**src/rtl/sdram_refresh_arbiter_pkg.sv**
```systemverilog
// sdram_refresh_arbiter_pkg
// Shared definitions for the SDRAM refresh arbiter. It holds the arbiter
// state encoding, the default timing parameters and the saturating
// credit-update helper.
// No ports. The optional macro REFRESH_POSTPONE_EN is consumed by the top
// module, not by this package.

package sdram_refresh_arbiter_pkg;

  // Arbiter states. IDLE arbitrates, BUS/REFRESH own the sequencer and
  // RECOVER enforces the post-refresh quiet time.
  typedef enum logic [1:0] {
    ARB_IDLE    = 2'd0,
    ARB_BUS     = 2'd1,
    ARB_REFRESH = 2'd2,
    ARB_RECOVER = 2'd3
  } arb_state_t;

  // 64 ms / 4096 rows at 25 MHz.
  localparam int REFRESH_INTERVAL_DEFAULT = 390;
  localparam int MAX_PENDING_DEFAULT      = 8;
  localparam int T_RECOVER_DEFAULT        = 2;
  localparam int PENDING_W                = 4;

  // Saturating credit update. A simultaneous increment and decrement cancel.
  // The counter never wraps past max or below zero.
  function automatic logic [PENDING_W-1:0] credit_next(
    input logic [PENDING_W-1:0] cur,
    input logic                 inc,
    input logic                 dec,
    input logic [PENDING_W-1:0] max
  );
    logic [PENDING_W-1:0] res;
    res = cur;
    if (inc && !dec) begin
      if (cur != max) res = cur + PENDING_W'(1);
      else            res = cur;
    end else if (dec && !inc) begin
      if (cur != {PENDING_W{1'b0}}) res = cur - PENDING_W'(1);
      else                          res = cur;
    end else begin
      res = cur;
    end
    return res;
  endfunction

endpackage

```
**src/rtl/sdram_refresh_arbiter_refresh_timer.sv**
```systemverilog
// sdram_refresh_arbiter_refresh_timer
// Free-running refresh interval counter. It counts 0..INTERVAL-1 while
// init_done is high and emits a one-cycle tick on the wrap. While init_done
// is low the counter is held at 0, so no tick can occur before the SDRAM is
// initialised.
// Ports:
//   MEMCLK     in  clock
//   RESET_n    in  synchronous reset, active low
//   init_done  in  SDRAM init complete (level)
//   tick       out one-cycle pulse on every interval wrap

module sdram_refresh_arbiter_refresh_timer
  import sdram_refresh_arbiter_pkg::*;
#(
  parameter int INTERVAL = REFRESH_INTERVAL_DEFAULT
) (
  input  logic MEMCLK,
  input  logic RESET_n,
  input  logic init_done,
  output logic tick
);

  localparam int TW = (INTERVAL > 1) ? $clog2(INTERVAL) : 1;
  localparam logic [TW-1:0] LAST = TW'(INTERVAL - 1);

  logic [TW-1:0] count;

  // Interval counter, cleared by reset and held at zero until init is done.
  always_ff @(posedge MEMCLK) begin
    if (!RESET_n) begin
      count <= '0;
    end else if (!init_done) begin
      count <= '0;
    end else if (count == LAST) begin
      count <= '0;
    end else begin
      count <= count + TW'(1);
    end
  end

  // The tick is decoded from the counter register and gated so that a stale
  // count cannot tick in the cycle in which init_done drops.
  assign tick = init_done && (count == LAST);

endmodule

```
**src/rtl/sdram_refresh_arbiter.sv**
```systemverilog
// sdram_refresh_arbiter
// Shares the SDRAM command sequencer between Zorro II RAM cycles and
// periodic auto-refresh. The module owns the refresh credit counter, the
// grant FSM and the post-refresh recovery counter. The interval timer lives
// in sdram_refresh_arbiter_refresh_timer.
//
// Optional macro REFRESH_POSTPONE_EN:
//   defined   -> bus cycles may postpone refresh until MAX_PENDING credits
//                are owed.
//   undefined -> credits saturate at 1 and any owed refresh beats a bus
//                request in IDLE.
//
// Ports:
//   MEMCLK        in   clock
//   RESET_n       in   synchronous reset, active low
//   init_done     in   SDRAM power-up init complete (level)
//   bus_req       in   RAM cycle requested (level)
//   bus_done      in   pulse: bus cycle finished
//   ref_done      in   pulse: refresh command finished
//   bus_gnt       out  bus cycle may run; held until bus_done
//   ref_gnt       out  refresh may run; held until ref_done
//   ref_pending   out  [3:0] refresh credits owed
//   ref_overflow  out  sticky: a tick arrived with credits saturated

module sdram_refresh_arbiter
  import sdram_refresh_arbiter_pkg::*;
#(
  parameter int REFRESH_INTERVAL = REFRESH_INTERVAL_DEFAULT,
  parameter int MAX_PENDING      = MAX_PENDING_DEFAULT,
  parameter int T_RECOVER        = T_RECOVER_DEFAULT
) (
  input  logic                 MEMCLK,
  input  logic                 RESET_n,
  input  logic                 init_done,
  input  logic                 bus_req,
  input  logic                 bus_done,
  input  logic                 ref_done,
  output logic                 bus_gnt,
  output logic                 ref_gnt,
  output logic [PENDING_W-1:0] ref_pending,
  output logic                 ref_overflow
);

`ifdef REFRESH_POSTPONE_EN
  localparam int MAX_EFF = MAX_PENDING;
`else
  // Without postponement a single owed refresh already counts as saturated.
  localparam int MAX_EFF = (MAX_PENDING < 1) ? MAX_PENDING : 1;
`endif

  localparam logic [PENDING_W-1:0] PEND_MAX = PENDING_W'(MAX_EFF);
  localparam int RW = (T_RECOVER > 1) ? $clog2(T_RECOVER) : 1;
  localparam logic [RW-1:0] REC_LAST = RW'(T_RECOVER - 1);

  arb_state_t    state;
  arb_state_t    state_next;
  logic          tick;
  logic [RW-1:0] rec_cnt;
  logic          rec_done;

  sdram_refresh_arbiter_refresh_timer #(
    .INTERVAL (REFRESH_INTERVAL)
  ) u_refresh_timer (
    .MEMCLK    (MEMCLK),
    .RESET_n   (RESET_n),
    .init_done (init_done),
    .tick      (tick)
  );

  // Credit counter and sticky overflow flag. A tick that arrives while the
  // credits are saturated, with no ref_done to cancel it, is lost and
  // flagged.
  always_ff @(posedge MEMCLK) begin
    if (!RESET_n) begin
      ref_pending  <= '0;
      ref_overflow <= 1'b0;
    end else begin
      ref_pending <= credit_next(ref_pending, tick, ref_done, PEND_MAX);
      if (tick && !ref_done && (ref_pending == PEND_MAX)) begin
        ref_overflow <= 1'b1;
      end else begin
        ref_overflow <= ref_overflow;
      end
    end
  end

  // Recovery counter. It runs only in RECOVER and is cleared everywhere else.
  always_ff @(posedge MEMCLK) begin
    if (!RESET_n) begin
      rec_cnt <= '0;
    end else if ((state == ARB_RECOVER) && !rec_done) begin
      rec_cnt <= rec_cnt + RW'(1);
    end else begin
      rec_cnt <= '0;
    end
  end

  assign rec_done = (rec_cnt == REC_LAST);

  // State register.
  always_ff @(posedge MEMCLK) begin
    if (!RESET_n) begin
      state <= ARB_IDLE;
    end else begin
      state <= state_next;
    end
  end

  // Next-state logic. Grants are released only by their own done pulse, so a
  // grant never changes in the middle of a cycle. Saturated credits take
  // priority over a bus request.
  always_comb begin
    state_next = state;
    case (state)
      ARB_IDLE: begin
        if (!init_done) begin
          state_next = ARB_IDLE;
        end else if (ref_pending == PEND_MAX) begin
          state_next = ARB_REFRESH;
        end else if (bus_req) begin
          state_next = ARB_BUS;
        end else if (ref_pending != {PENDING_W{1'b0}}) begin
          state_next = ARB_REFRESH;
        end else begin
          state_next = ARB_IDLE;
        end
      end
      ARB_BUS: begin
        if (bus_done) state_next = ARB_IDLE;
        else          state_next = ARB_BUS;
      end
      ARB_REFRESH: begin
        if (ref_done) state_next = ARB_RECOVER;
        else          state_next = ARB_REFRESH;
      end
      ARB_RECOVER: begin
        if (rec_done) state_next = ARB_IDLE;
        else          state_next = ARB_RECOVER;
      end
      default: begin
        state_next = ARB_IDLE;
      end
    endcase
  end

  // Output decode. The grants come straight from the state register, so they
  // are glitch-free and mutually exclusive by construction.
  always_comb begin
    bus_gnt = 1'b0;
    ref_gnt = 1'b0;
    case (state)
      ARB_BUS:     bus_gnt = 1'b1;
      ARB_REFRESH: ref_gnt = 1'b1;
      default: begin
        bus_gnt = 1'b0;
        ref_gnt = 1'b0;
      end
    endcase
  end

endmodule

```
**config.mk**
```make
export PLATFORM = ihp-sg13g2
export DESIGN_NAME = sdram_refresh_arbiter
export DESIGN_NICKNAME = d
export VERILOG_FILES = /design/src/rtl/sdram_refresh_arbiter_pkg.sv /design/src/rtl/sdram_refresh_arbiter_refresh_timer.sv /design/src/rtl/sdram_refresh_arbiter.sv
export SDC_FILE = /design/constraint.sdc
export NUM_CORES = 1
export LEC_CHECK = 0
export BUFFER_PORTS_ARGS = -buffer_cell sg13g2_buf_2
export CORE_UTILIZATION = 35
export DETAILED_ROUTE_END_ITERATION = 7
export GPL_ROUTABILITY_DRIVEN = 0
export PLACE_DENSITY_LB_ADDON = 0.12
export SLEW_MARGIN = 10
export SYNTH_ARGS = -nofsm -noshare
export SYNTH_HDL_FRONTEND = slang
export SYNTH_SLANG_ARGS = --single-unit
```
**constraint.sdc**
```tcl
create_clock -name MEMCLK -period 1.64 [get_ports MEMCLK]
set_input_delay 0 -clock MEMCLK [delete_from_list [all_inputs] [get_ports MEMCLK]]
set_output_delay 0 -clock MEMCLK [all_outputs]
set_load 0.05 [all_outputs]
```
==> flow_metrics.tcl, run 1 <==
set metrics [dict create \
    status "complete, no violations" \
    num_antenna_cells 0 \
    grt_max_degree 9 \
    p_leak_nw 171 \
    power.share.switching_pct 30.1 \
    fin_nets 149 \
    required_ns 1.72 \
    critPathArrivalTime_ns 1.46 \
    yosys.area.top_type_share_pct 48.9 \
    io_buffers 12 \
    r2r-end "ref_pending[3]$_SDFFE_PN0P_" \
    grt_pass1_wl_um 4820 \
    clk_path_buf_depth 2 \
    drv_fanout 0 \
    ys_ff_latch 17 \
    drtIter0Drc 43 \
    synth_compound_area_share_pct 6.60 \
    io_pins 13 \
    synthCells 104 \
    num_vias 798 \
    root_buffer "buf_2" \
    maxSlewHeadroom_pct 89.5 \
    slowest_delay_ns 0.33 \
    clock_sinks 17 \
    wl_um 2760 \
    power_density_nw_per_um2 609 \
    r2r_slack_ns 0.26 \
    cts_tree "done" \
    min_to "u_refresh_timer.count[7]$_SDFF_PP0_" \
    antenna_found_initial 0 \
    die_x_um 105 \
    max_freq_mhz 724 \
    tns_ns 0 \
    cts_resized 0 \
    yosys.area.top_type "dfrbpq_1" \
    worst_pin_slew_ns 0.262 \
    r2r_start "u_refresh_timer.count[0]$_SDFF_PP0_" \
    antenna_left 0 \
    wire_per_inst_um 19.2 \
    syn_area_per_cell_um2 16.4 \
    yosys-top-cells-area "dfrbpq_1 49%, nor2_1 6.8%, mux2_1 4.3%" \
    p_int_w 0.000867 \
    synthXorXnorAreaFrac_pct 6.82 \
    drive_gt1_share_pct 12.5 \
    cp_max_fo 6 \
    clkTransAtPathRegs_ns 0.06 \
    rsz0062_at_grt "false" \
    peakVddDrop_uv 2770 \
    p_switching_w 0.000373 \
    yosys.area_share.simple_pct 30.9 \
    yosys_most_used_dff "dfrbpq_1" \
    vias_per_cell 5.54 \
    reg2regPathDepth 5 \
    wl_metal3_um 1090 \
    p_seq_share_pct 56.0 \
    clock_power_share_pct 13.1 \
    endpoint_kind "flop" \
    skew_ns 0.00592 \
    period_share_pct 84.2 \
    die_h_um 105 \
    synth_comb_area_leader "simple AND/OR/NAND/NOR gates" \
    h-tree-depth 2 \
    grt_pass1_vias 828 \
    start_util_pct 36.2 \
    rows 18 \
    drt_pass1_iterations 4 \
    hp-class "in -> reg" \
    cts_inserted_buffers 5 \
    core_area_um2 4700 \
    period_minus_slack_ns 1.38 \
    worst-path-buf-inv 0 \
    crit_chain "nor2b_2 -> nand4_1 -> or4_1 -> a22oi_1 -> mux2_1" \
    cpLargestDelayFamily "simple AND/OR/NAND/NOR gates" \
    num-fill-cells 306 \
    ys_warn_count 1 \
    area_growth_syn_to_layout_pct 19.6 \
    hpwl_um 2110 \
    final-setup-viol-count 0 \
    taps 0 \
    synth.mux.area_fraction_pct 4.26 \
    netlist_area_um2 1700 \
    hold-worst-slack_ns 0.0298 \
    top_layer "Metal4" \
    synth_most_common_cell "dfrbpq_1" \
    clkLatencyLatePin_ns 0.19 \
    drv_cap 0 \
    grt-ovfl-total 0 \
    ys_seq_area_share_pct 48.9 \
    drv_slew 0 \
    wirelength_metal2_um 1600 \
    pwr-share-comb_pct 30.9 \
    hold_viol_final 0 \
    cp_slowest_cell "or4_1" \
    die-area_um2 11000 \
    critPathLaunchType "flop" \
    netlist-cell-type-count 24 \
    grt.total_usage_pct 4.16 \
    synthTopCellsByCount "17 x dfrbpq_1, 16 x nor2_1, 8 x nand3_1, 8 x nor2b_1, 5 x inv_1" \
    worstHoldStart "init_done" \
    hold_depth 3 \
    critPathKind "reg -> reg" \
    drc 0 \
    dr_wl_metal4_um 68 \
]
## layout make-up
class                   instances  area [µm²]  share of cell area [%]
repair buffers                 17         163                    8.02
multi-input cells              80         827                    40.6
tie cells                      17         123                    6.06
inverters                       5        27.2                    1.34
clock buffers                   5        45.4                    2.23
clock inverters                 3        16.3                   0.802
flip-flops and latches         17         833                    40.9
## layout by cell type, fill, tap and decap left out, types with 4 or more instances in the layout
cell type and count:
inv_1 8, nor2_1 16, xnor2_1 4, nand2_1 4, xor2_1 4, nor2b_1 8, mux2_1 4, a22oi_1 4
o21ai_1 4, nand3_1 8, buf_2 17, and2_1 4, tiehi 17, dfrbpq_1 17
## power by group through the flow
stage | registers (W) | clock network [W] | logic (W)
floorplan | 0.000770 | 0 | 0.000210
global placement | 0.000704 | 0 | 0.000381
detailed placement | 0.000705 | 0 | 0.000380
CTS | 0.000695 | 0.000173 | 0.000381
global route | 0.000704 | 0.000197 | 0.000418
finish | 0.000694 | 0.000163 | 0.000384
## tightest hold or removal path: stages
cell,delay [ns]
buf_2,0.07
nand3_1,0.07
nor2_1,0.05
## per-stage QoR
| stage | setup WS [ns] | cells | utilization [%] | instance area [µm²] | total power [W] |
|---|---|---|---|---|---|
| 4_1_cts | 0.288 | 142 | 42.6 | 2000 | 0.00125 |
| 5_1_grt | 0.178 | 144 | 43.3 | 2040 | 0.00132 |
| 3_5_place_dp | 0.307 | 134 | 41.3 | 1940 | 0.00108 |
| 6_report | 0.258 | 144 | 43.3 | 2040 | 0.00124 |
| 3_3_place_gp | 0.353 | 134 | 41.3 | 1940 | 0.00109 |
| 2_1_floorplan | 0.396 | 120 | - | 1820 | 0.000981 |
## how the worst max path moves through the flow
| stage | startpoint | endpoint | slack, ns | depth (start not counted) |
|---|---|---|---|---|
| 2_1_floorplan | ref_pending[0]$_SDFFE_PN0P_ | ref_pending[1]$_SDFFE_PN0P_ | 0.40 | 5 |
| 3_3_place_gp | u_refresh_timer.count[0]$_SDFF_PP0_ | ref_pending[1]$_SDFFE_PN0P_ | 0.35 | 5 |
| 3_5_place_dp | u_refresh_timer.count[0]$_SDFF_PP0_ | ref_pending[3]$_SDFFE_PN0P_ | 0.31 | 5 |
| 4_1_cts | u_refresh_timer.count[0]$_SDFF_PP0_ | ref_pending[3]$_SDFFE_PN0P_ | 0.29 | 5 |
| 5_1_grt | u_refresh_timer.count[0]$_SDFF_PP0_ | ref_pending[3]$_SDFFE_PN0P_ | 0.18 | 5 |
| 6_report | u_refresh_timer.count[0]$_SDFF_PP0_ | ref_pending[3]$_SDFFE_PN0P_ | 0.26 | 5 |
## kinds of logic after synthesis
group                     Yosys count
buffers and inverters               6
other                               1
DFF                                17
xor gates and xnor gates            8
muxes                               4
AOI/OAI and AO/OA                  11
and+or+nand+nor                    57
## flip-flops by register name, summed over array words and instances, names as in the netlist
name	flops
state	2
ref_overflow	1
ref_pending	4
u_refresh_timer.count	9
rec_cnt	1
## repair_timing
| item | in CTS | in global routing |
|---|---|---|
| hold endpoints to repair | 0 | 2 |
| setup buffers | 0 | 0 |
| hold buffers | 0 | 2 |
## per-layer routing
layer | up-vias | global-route usage (%)
Metal1 | 440 | -
Metal2 | 346 | 11.3
Metal5 | - | 0
Metal3 | 12 | 6.01
Metal4 | 0 | 0
(Power assumes the default switching activity.)
==> inputs of run 2 (changes only) <==
==> constraint.sdc (replaced) <==
create_clock -name MEMCLK -period 1.1 [get_ports MEMCLK]
set_input_delay 0 -clock MEMCLK [delete_from_list [all_inputs] [get_ports MEMCLK]]
set_output_delay 0 -clock MEMCLK [all_outputs]
set_load 0.05 [all_outputs]
==> flow_metrics.tcl, run 2 (synthesis results as in run 1) <==
set metrics [dict create \
    min_to "u_refresh_timer.count[7]$_SDFF_PP0_" \
    die-area_um2 11000 \
    hp-class "in -> reg" \
    wl_um 3030 \
    hold_depth 3 \
    start_util_pct 36.2 \
    clkTransAtPathRegs_ns 0.06 \
    crit_chain "nor2b_2 -> nand4_1 -> or4_1 -> a22oi_1 -> mux2_1" \
    area_growth_syn_to_layout_pct 30.7 \
    grt_pass1_vias 812 \
    die_h_um 105 \
    cts_tree "done" \
    core_area_um2 4700 \
    fin_nets 168 \
    final_util_pct 47.3 \
    cp_max_fo 4 \
    critPathArrivalTime_ns 1.18 \
    drv_cap 0 \
    critPathKind "reg -> reg" \
    grt_pass1_wl_um 4890 \
    die_x_um 105 \
    skew_ns 0.00880 \
    drv_fanout 0 \
    root_buffer "buf_2" \
    required_ns 1.18 \
    io_pins 13 \
    max_freq_mhz 912 \
    reg2regPathDepth 5 \
    p_leak_nw 162 \
    hold_viol_final 0 \
    drc 0 \
    r2r_slack_ns 0.003 \
    final-setup-viol-count 0 \
    peakVddDrop_uv 5950 \
    antenna_found_initial 0 \
    place_area_um2 2070 \
    num_antenna_cells 0 \
    vias_per_cell 5.01 \
    drt_pass1_iterations 4 \
    cp_slowest_cell "or4_1" \
    r2r_start "u_refresh_timer.count[0]$_SDFF_PP0_" \
    grt_max_degree 9 \
    rsz0062_at_grt "true" \
    critPathLaunchType "flop" \
    taps 0 \
    maxSlewHeadroom_pct 92.9 \
    period_share_pct 99.7 \
    final_common_cell "buf_2" \
    rows 18 \
    top_register "u_refresh_timer.count" \
    status "complete, no violations" \
    grt.total_usage_pct 4.20 \
    worstHoldStart "init_done" \
    power_density_nw_per_um2 863 \
    clock_sinks 17 \
    reg_top3 "u_refresh_timer.count x9, ref_pending x4, state x2" \
    clk_path_buf_depth 2 \
    drv_slew 0 \
    antenna_left 0 \
    final_cell_mix "21 x buf_2, 18 x buf_1, 17 x tiehi, 14 x nor2_1, 14 x dfrbpq_1" \
    io_buffers 12 \
    period_minus_slack_ns 1.10 \
    wire_per_inst_um 18.6 \
    endpoint_kind "flop" \
    postLayoutCellArea_um2 2220 \
    drtIter0Drc 31 \
    r2r-end "ref_pending[2]$_SDFFE_PN0P_" \
    slowest_delay_ns 0.28 \
    hpwl_um 2230 \
    h-tree-depth 2 \
    grt-ovfl-total 0 \
    drive_gt1_share_pct 19.6 \
    cts_inserted_buffers 5 \
    num_vias 817 \
    largest_reg_flops 9 \
    clkLatencyLatePin_ns 0.20 \
    worst_pin_slew_ns 0.178 \
]
-- run 2: cell count changes in the layout (fill, tap and decap cells not counted), moves of 3 or more --
cell / delta
dfrbpq_2: +3
buf_2: +4
dfrbpq_1: -3
buf_1: +15
-- run 2: report_power, final --
group	switching, W	internal [W]
clock network	0.000150	0.0000985
logic	0.000353	0.000266
registers	0.0000881	0.000964
total	0.000591	0.00133
-- run 2: area by class of cell --
cell class              count  area, µm²
fillers                   300       2480
multi-input cells          80        858
flip-flops and latches     17        838
repair buffers             36        316
tie cells                  17        123
clock buffers               5       45.4
inverters                   5       27.2
clock inverters             3       16.3
-- run 2: worst max-delay path by stage --
stage,from,to,slack (ns),depth (start not counted)
5_1_grt,u_refresh_timer.count[0]$_SDFF_PP0_,ref_pending[1]$_SDFFE_PN0P_,-0.09,7
2_1_floorplan,u_refresh_timer.count[0]$_SDFF_PP0_,ref_pending[3]$_SDFFE_PN0P_,-0.07,5
3_3_place_gp,u_refresh_timer.count[5]$_SDFF_PP0_,ref_pending[1]$_SDFFE_PN0P_,-0.02,6
4_1_cts,ref_pending[2]$_SDFFE_PN0P_,ref_pending[2]$_SDFFE_PN0P_,0.004,6
6_report,u_refresh_timer.count[0]$_SDFF_PP0_,ref_pending[2]$_SDFFE_PN0P_,0.003,5
3_5_place_dp,u_refresh_timer.count[0]$_SDFF_PP0_,ref_pending[2]$_SDFFE_PN0P_,-0.04,6
-- run 2: what timing repair did --
| item | in CTS | in global routing |
|---|---|---|
| cloned | 0 | 0 |
| hold buffers | 0 | 1 |
| endpoints found under the setup margin | 4 | 6 |
| setup buffers | 2 | 3 |
| endpoints found under the hold margin | 0 | 1 |
| resized for setup | 4 | 5 |
| pin swaps | 3 | 3 |
-- run 2: critical path, delay by kind of cell (launching register included) --
kind | cells | cell delay, ns
muxes | 1 | 0.18
DFF | 1 | 0.19
and+or+nand+nor | 3 | 0.50
AOI/OAI and AO/OA | 1 | 0.13
-- run 2: per-stage QoR --
step | hold slack, ns | cells | setup TNS [ns] | power, W | setup slack, ns
after floorplan | 0.105 | 120 | -0.202 | 0.00147 | -0.0677
after global placement | 0.223 | 149 | -0.0493 | 0.00163 | -0.0192
after detailed placement | 0.223 | 149 | -0.105 | 0.00164 | -0.0369
after CTS | 0.00347 | 159 | 0 | 0.00190 | 0.00358
after global routing | 0.00699 | 163 | -0.333 | 0.00202 | -0.0904
final | 0.0176 | 163 | 0 | 0.00192 | 0.00304
-- run 2: per-layer routing --
metal   track usage (%)  wire length (µm)  part of all wire (%)
Metal5                0                 0                     0
Metal4                0                49                   1.6
Metal3             5.71              1110                    37
Metal2             12.0              1870                    62
==> inputs of run 3 (changes only) <==
--- a/config.mk
+++ b/config.mk
@@ -9,7 +9,7 @@
 export CORE_UTILIZATION = 35
 export DETAILED_ROUTE_END_ITERATION = 7
 export GPL_ROUTABILITY_DRIVEN = 0
-export PLACE_DENSITY_LB_ADDON = 0.12
+export PLACE_DENSITY = 0.56
 export SLEW_MARGIN = 10
 export SYNTH_ARGS = -nofsm -noshare
 export SYNTH_HDL_FRONTEND = slang
==> flow_metrics.tcl, run 3 (synthesis results as in run 1) <==
set metrics [dict create \
    endpoint_kind "flop" \
    hpwl_um 2200 \
    die_h_um 105 \
    grt_pass1_vias 856 \
    p_total_w 0.00189 \
    num_vias 856 \
    antenna_found_initial 0 \
    top_layer "Metal4" \
    core_area_um2 4700 \
    r2r-end "ref_pending[1]$_SDFFE_PN0P_" \
    wire_per_inst_um 18.3 \
    area_growth_syn_to_layout_pct 29.0 \
    largest_reg_flops 9 \
    final_common_cell "buf_1" \
    grt_pass1_wl_um 5100 \
    drt_pass1_iterations 4 \
    hold_depth 3 \
    worst_pin_slew_ns 0.236 \
    violations "negative setup slack" \
    die_x_um 105 \
    clkTransAtPathRegs_ns 0.06 \
    reg2regPathDepth 5 \
    period_share_pct 100 \
    critPathArrivalTime_ns 1.18 \
    p_switching_w 0.000574 \
    drtIter0Drc 67 \
    grt-ovfl-total 0 \
    drv_cap 0 \
    p_int_w 0.00132 \
    period_minus_slack_ns 1.10 \
    worstHoldStart "init_done" \
    clock_power_share_pct 12.9 \
    power.share.switching_pct 30.4 \
    fin_nets 167 \
    skew_ns 0.00703 \
    antenna_left 0 \
    layout.cells.non_filler 162 \
    start_util_pct 36.2 \
    p_leak_nw 162 \
    p_seq_share_pct 55.2 \
    final-setup-viol-count 1 \
    r2r_slack_ns -0.004 \
    cts_inserted_buffers 5 \
    drive_gt1_share_pct 17.9 \
    drv_fanout 0 \
    maxSlewHeadroom_pct 90.6 \
    num-fill-cells 298 \
    hold_viol_final 0 \
    r2r_start "u_refresh_timer.count[0]$_SDFF_PP0_" \
    taps 0 \
    drc 0 \
    max_freq_mhz 906 \
    hold-worst-slack_ns 0.0224 \
    status "finished with violations" \
    required_ns 1.18 \
    wl_um 2960 \
    critPathKind "reg -> reg" \
    grt.total_usage_pct 4.28 \
    peakVddDrop_uv 5520 \
    critPathLaunchType "flop" \
    pwr-share-comb_pct 31.9 \
    clock_sinks 17 \
    clkLatencyLatePin_ns 0.19 \
    finalWorstSetupSlack_ns -0.00383 \
    final_cell_mix "20 x buf_1, 19 x buf_2, 17 x tiehi, 14 x nor2_1, 13 x dfrbpq_1" \
    drv_slew 0 \
    rsz0062_at_grt "true" \
    io_pins 13 \
    io_buffers 12 \
    hp-class "in -> reg" \
    reg_top3 "u_refresh_timer.count x9, ref_pending x4, state x2" \
    min_to "u_refresh_timer.count[7]$_SDFF_PP0_" \
    root_buffer "buf_2" \
    cp_max_fo 4 \
    power_density_nw_per_um2 862 \
    wl_metal3_um 1130 \
    grt_max_degree 9 \
    dr_wl_metal4_um 73 \
    clk_path_buf_depth 2 \
    die-area_um2 11000 \
    vias_per_cell 5.28 \
    wirelength_metal2_um 1760 \
    top_register "u_refresh_timer.count" \
    place_inst 149 \
    num_antenna_cells 0 \
    rows 18 \
    h-tree-depth 2 \
    cts_tree "done" \
]
[run 3: how the worst max path moves through the flow]
stage / from / to / slack [ns] / cells past startpoint
final: u_refresh_timer.count[0]$_SDFF_PP0_ / ref_pending[1]$_SDFFE_PN0P_ / -0.004 / 5
after global routing: u_refresh_timer.count[0]$_SDFF_PP0_ / ref_pending[1]$_SDFFE_PN0P_ / -0.09 / 5
after CTS: ref_pending[0]$_SDFFE_PN0P_ / ref_pending[0]$_SDFFE_PN0P_ / 0.003 / 7
after detailed placement: u_refresh_timer.count[5]$_SDFF_PP0_ / ref_pending[1]$_SDFFE_PN0P_ / -0.06 / 6
after global placement: u_refresh_timer.count[5]$_SDFF_PP0_ / ref_pending[1]$_SDFFE_PN0P_ / -0.01 / 6
after floorplan: u_refresh_timer.count[0]$_SDFF_PP0_ / ref_pending[3]$_SDFFE_PN0P_ / -0.07 / 5
[run 3: worst max-delay path, cell delays in order, from the launching register on]
cell,delay (ns)
dfrbpq_2,0.19
nor2b_2,0.11
nand4_1,0.12
or4_1,0.28
a22oi_1,0.12
mux2_1,0.18
[run 3: final cells by class]
class	count	area, µm²	area share [%]
timing repair buffer	35	296	13.5
multi-input combinational	80	847	38.6
sequential	17	840	38.3
clock inverter	3	16.3	0.744
clock buffer	5	45.4	2.07
inverter	5	27.2	1.24
tie	17	123	5.62
[run 3: through the flow]
stage	TNS, ns	area, µm²	setup slack (ns)	util [%]
after floorplan	-0.202	1820	-0.0677	-
after global placement	-0.0288	2070	-0.0107	44.0
after detailed placement	-0.166	2070	-0.0618	44.0
after CTS	0	2160	0.00348	45.8
after global routing	-0.373	2200	-0.0853	46.7
final	-0.00383	2200	-0.00383	46.7
[run 3: metal layers]
layer   global-route usage (%)  vias up
Metal1                       -      473
Metal2                    12.0      368
Metal3                    5.91       15
Metal4                       0        0
Metal5                       0        -
[run 3: power groups by stage]
stage	sequential [W]	combinational, W	clock, W
6_report	0.00105	0.000603	0.000244
5_1_grt	0.00106	0.000660	0.000292
4_1_cts	0.00104	0.000593	0.000254
3_5_place_dp	0.00106	0.000578	0
3_3_place_gp	0.00105	0.000573	0
2_1_floorplan	0.00115	0.000314	0
[run 3: timing repair]
| item | in CTS | in global routing |
|---|---|---|
| setup buffers | 2 | 3 |
| resized for setup | 3 | 4 |
| pin swaps | 5 | 5 |
| hold buffers | 0 | 0 |
| endpoints found under the setup margin | 4 | 5 |
